--- src/rtl/distortion_clip_stage.sv ---
// Guitar-path distortion stage: pops one sample, applies fixed-point gain,
// hard-clips symmetrically at the boost threshold and pushes the result.
module distortion_clip_stage #(
    parameter int DATA_W    = 32,
    parameter int GAIN_W    = 16,
    parameter int GAIN_FRAC = 8,
    parameter int CNT_W     = 16
) (
    input  logic              clk,
    input  logic              reset,
    input  logic              bypass,
    input  logic [GAIN_W-1:0] gain,
    input  logic [DATA_W-1:0] boost,
    input  logic              clear_count,
    input  logic              in_empty,
    output logic              in_rdreq,
    input  logic [DATA_W-1:0] in_data,
    input  logic              out_full,
    output logic              out_wrreq,
    output logic [DATA_W-1:0] out_data,
    output logic              busy,
    output logic              clip_flag,
    output logic [CNT_W-1:0]  clip_count
);

    localparam int                PROD_W  = DATA_W + GAIN_W + 1;
    localparam logic [DATA_W-1:0] MAX_POS = {1'b0, {(DATA_W-1){1'b1}}};

    typedef enum logic [2:0] {
        S_IDLE, S_READ, S_LATCH, S_MULT, S_CLIP, S_WRITE
    } state_t;

    state_t                    state_q, state_d;
    logic [DATA_W-1:0]         data_h_q, data_h_d;
    logic                      bypass_h_q, bypass_h_d;
    logic [GAIN_W-1:0]         gain_h_q, gain_h_d;
    logic [DATA_W-1:0]         boost_h_q, boost_h_d;
    logic signed [PROD_W-1:0]  prod_q, prod_d;
    logic [DATA_W-1:0]         out_data_q, out_data_d;
    logic                      clipped_q, clipped_d;
    logic                      clip_flag_q, clip_flag_d;
    logic [CNT_W-1:0]          clip_count_q, clip_count_d;

    logic signed [PROD_W-1:0]  data_ext, gain_ext, scaled, thr_ext;
    logic [DATA_W-1:0]         thr;

    // Operands widened to the full product width so the multiply cannot overflow.
    always_comb begin
        data_ext = {{(PROD_W-DATA_W){data_h_q[DATA_W-1]}}, data_h_q};
        gain_ext = {{(PROD_W-GAIN_W){1'b0}}, gain_h_q};
        scaled   = prod_q >>> GAIN_FRAC;
        thr      = (boost_h_q == '0 || boost_h_q > MAX_POS) ? MAX_POS : boost_h_q;
        thr_ext  = {{(PROD_W-DATA_W){1'b0}}, thr};
    end

    always_comb begin
        // NOTE: every output of this block gets a default first so no path infers a latch.
        state_d      = state_q;
        data_h_d     = data_h_q;
        bypass_h_d   = bypass_h_q;
        gain_h_d     = gain_h_q;
        boost_h_d    = boost_h_q;
        prod_d       = prod_q;
        out_data_d   = out_data_q;
        clipped_d    = clipped_q;
        clip_flag_d  = clip_flag_q;
        clip_count_d = clip_count_q;
        in_rdreq     = 1'b0;
        out_wrreq    = 1'b0;

        case (state_q)
            S_IDLE: if (!in_empty) state_d = S_READ;
            S_READ: begin
                in_rdreq = 1'b1;
                state_d  = S_LATCH;
            end
            S_LATCH: begin
                data_h_d   = in_data;
                bypass_h_d = bypass;
                gain_h_d   = gain;
                boost_h_d  = boost;
                state_d    = S_MULT;
            end
            S_MULT: begin
                prod_d  = data_ext * gain_ext;
                state_d = S_CLIP;
            end
            S_CLIP: begin
                if (bypass_h_q) begin
                    out_data_d = data_h_q;
                    clipped_d  = 1'b0;
                end else if (scaled > thr_ext) begin
                    out_data_d = thr;
                    clipped_d  = 1'b1;
                end else if (scaled < -thr_ext) begin
                    out_data_d = -thr;
                    clipped_d  = 1'b1;
                end else begin
                    out_data_d = scaled[DATA_W-1:0];
                    clipped_d  = 1'b0;
                end
                state_d = S_WRITE;
            end
            S_WRITE: begin
                if (!out_full) begin
                    out_wrreq   = 1'b1;
                    clip_flag_d = clipped_q;
                    if (clipped_q && clip_count_q != '1)
                        clip_count_d = clip_count_q + CNT_W'(1);
                    state_d = S_IDLE;
                end
            end
            default: state_d = S_IDLE;
        endcase

        // Clear has priority over an increment landing in the same cycle.
        if (clear_count) clip_count_d = '0;
    end

    // NOTE: holding registers are reset too, so a sample cut off by reset leaves no stale data behind.
    always_ff @(posedge clk or negedge reset) begin
        if (!reset) begin
            state_q      <= S_IDLE;
            data_h_q     <= '0;
            bypass_h_q   <= 1'b0;
            gain_h_q     <= '0;
            boost_h_q    <= '0;
            prod_q       <= '0;
            out_data_q   <= '0;
            clipped_q    <= 1'b0;
            clip_flag_q  <= 1'b0;
            clip_count_q <= '0;
        end else begin
            // NOTE: non-blocking assignments so every register sees the pre-edge values.
            state_q      <= state_d;
            data_h_q     <= data_h_d;
            bypass_h_q   <= bypass_h_d;
            gain_h_q     <= gain_h_d;
            boost_h_q    <= boost_h_d;
            prod_q       <= prod_d;
            out_data_q   <= out_data_d;
            clipped_q    <= clipped_d;
            clip_flag_q  <= clip_flag_d;
            clip_count_q <= clip_count_d;
        end
    end

    assign out_data   = out_data_q;
    assign busy       = (state_q != S_IDLE);
    assign clip_flag  = clip_flag_q;
    assign clip_count = clip_count_q;

endmodule

--- config.mk ---
export PLATFORM = asap7
export DESIGN_NAME = distortion_clip_stage
export DESIGN_NICKNAME = d
export VERILOG_FILES = /design/src/rtl/distortion_clip_stage.sv
export SDC_FILE = /design/constraint.sdc
export NUM_CORES = 2
export LEC_CHECK = 0
export BUFFER_PORTS_ARGS = -buffer_cell BUFx3_ASAP7_75t_R
export CAP_MARGIN = 15
export CORE_UTILIZATION = 55
export CORNER = BC
export CTS_CLUSTER_DIAMETER = 15
export DETAILED_ROUTE_END_ITERATION = 8
export PLACE_DENSITY = 0.74
export SLEW_MARGIN = 20
export SYNTH_ARGS = -nofsm -noshare
export SYNTH_HDL_FRONTEND = slang
export SYNTH_SLANG_ARGS = --single-unit
--- constraint.sdc ---
# times in ps, capacitances in fF
create_clock -name clk -period 980 [get_ports clk]
set_input_delay 98 -clock clk [delete_from_list [all_inputs] [get_ports clk]]
set_output_delay 98 -clock clk [all_outputs]
set_load 2 [all_outputs]
== After elaboration in Yosys (flattened, before gate mapping) ==
Cells that the tools add are included.
Cells by class
  multiply operators: 1
  $lt $le $gt $ge: 3
  equality and inequality tests: 9
  reductions and logical operators: 10
  add/subtract/negate cells: 3
  bitwise operators: 1
  muxes and demuxes: 17
Operator list (number)
  $mux W32: 4
  $mux W16: 4
  $lt A41 B49 Y1: 1
  $mul A32 B17 Y49: 1
  $neg A32 Y49: 1
  $gt A41 B33 Y1: 1
  $gt A32 B31 Y1 const B: 1
  $logic_not A32 Y1: 1
  $neg A32 Y32: 1
  $pmux W3 S6: 1
  $add A16 B1 Y16 const B: 1
  $ne A16 B16 Y1 const B: 1
  $eq A3 B2 Y1 const B: 2
  $eq A3 B3 Y1 const B: 2
  $mux W1: 6
  $mux W3: 2
  $ne A2 B2 Y1 const B: 3
  $reduce_and A2 Y1: 2
  $reduce_bool A2 Y1: 2
  $eq A3 B1 Y1 const B: 1
  $logic_not A3 Y1: 1
  $reduce_and A3 Y1: 1
  $reduce_bool A3 Y1: 1
  $logic_and A1 B1 Y1: 1
  other kinds (2): 2
Storage, ports and cells
  register bits: 183
  word-level logic and storage cells: 54
  output and inout bits: 52

== Logic depth before layout (Yosys ltp) ==
  depth after elaboration: 8
  gate-level depth with buffers: 27
  depth with buffers taken out: 24

== Worst setup path before layout ==
No wires, ideal clock.
  path kind: reg-to-reg
  start: reg data_h_q[1]
  end: reg prod_q[45]
  arrival: 693.0 ps
  library setup time: 14.7 ps
  cell stages (with the launch flop): 28
  required time: 965.3 ps
  path slack: 272.3 ps
  period minus slack after synthesis: 707.7 ps
  buffers on the path: 3
  cell sequence: DFFASRHQNx1 > BUFx2 > BUFx2 > BUFx2 > NOR2x1 > FAx1 > OR2x2 > AO21x1 > AO31x2 > AND2x2 > XNOR2x2 > XNOR2x2 > FAx1 > INVx1 > NOR3x1 > OR3x1 > AO32x1 > OA211x2 > OR3x1 > OA21x2 > AO21x1 > AO211x2 > AND2x2 > OA21x2 > OA21x2 > OA211x2 > XNOR2x2 > OA21x2
On the way
  longest elaborated chain between the ends: 1
RTL lines
  start: declaration: line 34  | logic [DATA_W-1:0] data_h_q, data_h_d;
  start signal: assignment: line 136  | data_h_q <= data_h_d;
  $mul A32 B17 Y49: line 85  | prod_d = data_ext * gain_ext;
  end signal: assignment: line 140  | prod_q <= prod_d;
  end: declaration: line 38  | logic signed [PROD_W-1:0] prod_q, prod_d;
No other way between the ends.
A chain may end at the register's enable or synchronous reset.

== Worst setup path after layout ==
  start: reg gain_h_q[5]
  end: reg prod_q[44]
On the way
  longest elaborated chain between the ends: 1
RTL lines
  start: declaration: line 36  | logic [GAIN_W-1:0] gain_h_q, gain_h_d;
  start signal: assignment: line 138  | gain_h_q <= gain_h_d;
  $mul A32 B17 Y49: line 85
No other way between the ends.

==> flow_metrics.tcl <==
set metrics [dict create \
    drc 0 \
    cts.htree.levels 4 \
    clk_pin_slew_ps 19 \
    area_growth_syn_to_layout_pct 5.29 \
    routed_wire_length_per_instance_um 2.16 \
    final_cell_count_no_fill 4175 \
    final_layout_size_suffix_gt1_frac 0.232 \
    slew_viol_final 0 \
    final-setup-viol-count 0 \
    cts_setup_buffers 0 \
    clock_skew_ps 12.9 \
    critical_path.startpoint_type "register" \
    tritoncts "built" \
    synth.avg_cell_area_um2 0.113 \
    timing.critical_path.arrival_ps 801 \
    core_um2 764 \
    dr_wl_m4_um 1200 \
    detailedRoute.firstIterationViolations 811 \
    drt-m2-wl_um 3210 \
    crit_path_top_delay_cell "DFFASRHQNx1_ASAP7_75t_R" \
    maximum_fanout_along_the_worst_path 22 \
    finalCriticalPeriod_ps 750 \
    final_core_util 0.585 \
    maxCapViolations 0 \
    crit_end_category "register" \
    synth_seq_area_share 0.156 \
    design.die.area_um2 888 \
    run_status "finished, final reports clean" \
    grt_first_pass_wirelength_um 14500 \
    vias_per_cell 7.13 \
    crit_top_cell "FAx1_ASAP7_75t_R" \
    finalHoldViolCount 0 \
    timing.critical_path.slowest_cell_delay_ps 105 \
    worst_slew_margin 0.0732 \
    postCtsHoldBufs 0 \
    final.setup.tns_ps 0 \
    cp_class "register to register" \
    synthesis.yosys.warnings 1 \
    rows 102 \
    grt_start_max_net_pins 105 \
    multi_input_comb_area_um2 299 \
    yosys-top-cells-area "FAx1_ASAP7_75t_R 22%, DFFASRHQNx1_ASAP7_75t_R 16%, NOR2x1_ASAP7_75t_R 13%, INVx1_ASAP7_75t_R 9.7%, XNOR2x2_ASAP7_75t_R 6.0%" \
    dr_wl_m3_um 4470 \
    num_vias 29800 \
    drt-pass1-iter-count 4 \
    crit_required_ps 1031 \
    grt_pass1_vias 27600 \
    fin_nets 4450 \
    initial_utilization 0.556 \
    cts-root-buf "BUFx8_ASAP7_75t_R" \
    ant_nets 0 \
    min_path_type "input port to asynchronous set/reset pin" \
    globalRouteTotalUtil 0.126 \
    tritoncts.num_buffers 17 \
    num_io_pins 138 \
    clock_sinks 175 \
    clockBufferDepth 2 \
    portBuffers 137 \
    final.hold.worst_slack_ps 36.1 \
    dpl.hpwl_um 7240 \
    synth_top_cell_by_area "FAx1_ASAP7_75t_R" \
    timing.critical_path.cells "BUFx3 > NOR2x1 > FAx1 > INVx1 > FAx1 > INVx1 > FAx1 > INVx1 > FAx1 > INVx1 > FAx1 > INVx1 > FAx1 > XNOR2x2 > OR3x1 > OR2x2 > AO21x1 > OA21x2 > AO21x1 > OA21x2 > XNOR2x2 > OA21x2" \
    clkLatencyLatePin_ps 70 \
    worst_pin_slew_ps 297 \
    gp_congestion 0.628 \
    finalWirelength_um 9030 \
    antenna_cells_inserted 0 \
    fp.dieW_um 29.8 \
    ctsResizeCount 0 \
    yosys_register_bits 175 \
    seq_area_um2 66.3 \
    synth.lib_cells_used.distinct 46 \
    fmax_mhz 1330 \
    die_height_um 29.8 \
    synthesis.instances 3776 \
    globalRoute.totalOverflow 0 \
    syn_area_um2 425 \
    min_period_over_period 0.766 \
    highest_layer "M6" \
    rsz0062_at_grt "no" \
    nFillCells 4135 \
    placed_cells 4143 \
    yosysTopAreaCellShare 0.220 \
]
==> area by class of cell <==
class	count	share of cell area
multi-input combinational	2417	0.669
sequential	175	0.148
inverter	945	0.0924
timing repair buffer	175	0.0349
tie	175	0.0171
tap	256	0.0167
clock buffer	17	0.0119
clock inverter	15	0.00987
==> worst max-delay path: cells and delay by family, from the launching register on <==
kind,cells,cell delay [ps]
flops,1,105
fa+ha+maj,6,276
xor+xnor,2,60
simple gates,3,65
buf+inv,6,119
compound gates,5,86
==> cells in the final DEF (no fill, tap or decap), types with 39 or more instances in the layout <==
cell	n
AO21x1_ASAP7_75t_R	167
BUFx3_ASAP7_75t_R	169
OA211x2_ASAP7_75t_R	42
INVx1_ASAP7_75t_R	944
AND3x1_ASAP7_75t_R	70
OR4x1_ASAP7_75t_R	39
FAx1_ASAP7_75t_R	458
OA21x2_ASAP7_75t_R	98
TIEHIx1_ASAP7_75t_R	175
XNOR2x2_ASAP7_75t_R	158
DFFASRHQNx1_ASAP7_75t_R	175
NOR2x1_ASAP7_75t_R	610
NAND2x1_ASAP7_75t_R	110
OAI21x1_ASAP7_75t_R	43
XOR2x2_ASAP7_75t_R	77
OR2x2_ASAP7_75t_R	157
AND2x2_ASAP7_75t_R	50
MAJx2_ASAP7_75t_R	93
OR3x1_ASAP7_75t_R	88
==> stage by stage <==
step	area (um^2)	setup WS, ps
after CTS	447	230
final	447	230
after global routing	447	193
after floorplan	433	272
after global placement	438	244
after detailed placement	438	231
==> final timing paths <==
kind / from / endpoint / slack, ps / cells after the start
max: gain_h_q[5] / prod_q[44] / 230 / 22
min: reset / clip_count[5] / 36 / 1
max reg2reg: gain_h_q[5] / prod_q[44] / 230 / 22
min reg2reg: out_data[15] / out_data[15] / 40 / 1
max in group asynchronous: reset / gain_h_q[6] / 802 / 2
min in group clk: clear_count / clip_count[3] / 39 / 2
==> cell usage after synthesis (all sizes together) <==
cell type / number
OA222: 1
AND2: 50
AO222: 1
OAI22: 6
OR3: 90
AO221: 10
INV: 945
BUF: 238
OR5: 15
MAJ: 93
NOR3: 8
NOR2: 610
FA: 458
AOI211: 8
OAI21: 43
AO22: 10
OA21: 98
NAND3: 6
AO32: 4
AO31: 5
AOI21: 25
AND3: 71
XNOR2: 158
OA31: 1
OA33: 1
OR2: 157
OA22: 8
XOR2: 77
OA221: 1
NAND2: 110
AO211: 5
DFFASRHQN: 175
OR4: 39
AOI221: 9
AOI22: 4
TIEHI: 1
OA211: 42
AND4: 18
AND5: 8
AO21: 167
==> metal layers <==
metal | vias up | GRT usage
M7 | - | 0
M1 | 10400 | -
M6 | 0 | 0
M3 | 2203 | 0.251
M5 | 2 | 0.0179
M2 | 17000 | 0.316
M4 | 152 | 0.0301
==> registers in the layout, summed over array words and instances (netlist names) <==
register,count
prod_q,41
boost_h_q,32
data_h_q,32
out_data,32
clip_count,16
gain_h_q,16
state_q,3
bypass_h_q,1
clip_flag,1
clipped_q,1
==> cells by family (layout without fill, tap and decap cells) <==
logic type	count (synthesis)	after routing	share of synthesized area
AO/OA/AOI/OAI	449	449	0.117
XOR/XNOR	235	235	0.0887
adder cells (fa/ha/maj)	551	551	0.249
buffers and inverters	1183	1152	0.140
flip-flops	175	175	0.156
other	1	175	0.000103
AND/OR/NAND/NOR	1182	1182	0.249
Power is left out: the tool's default activity adds up to more than one toggle a clock period on the data nets, which glitch-free logic cannot reach.
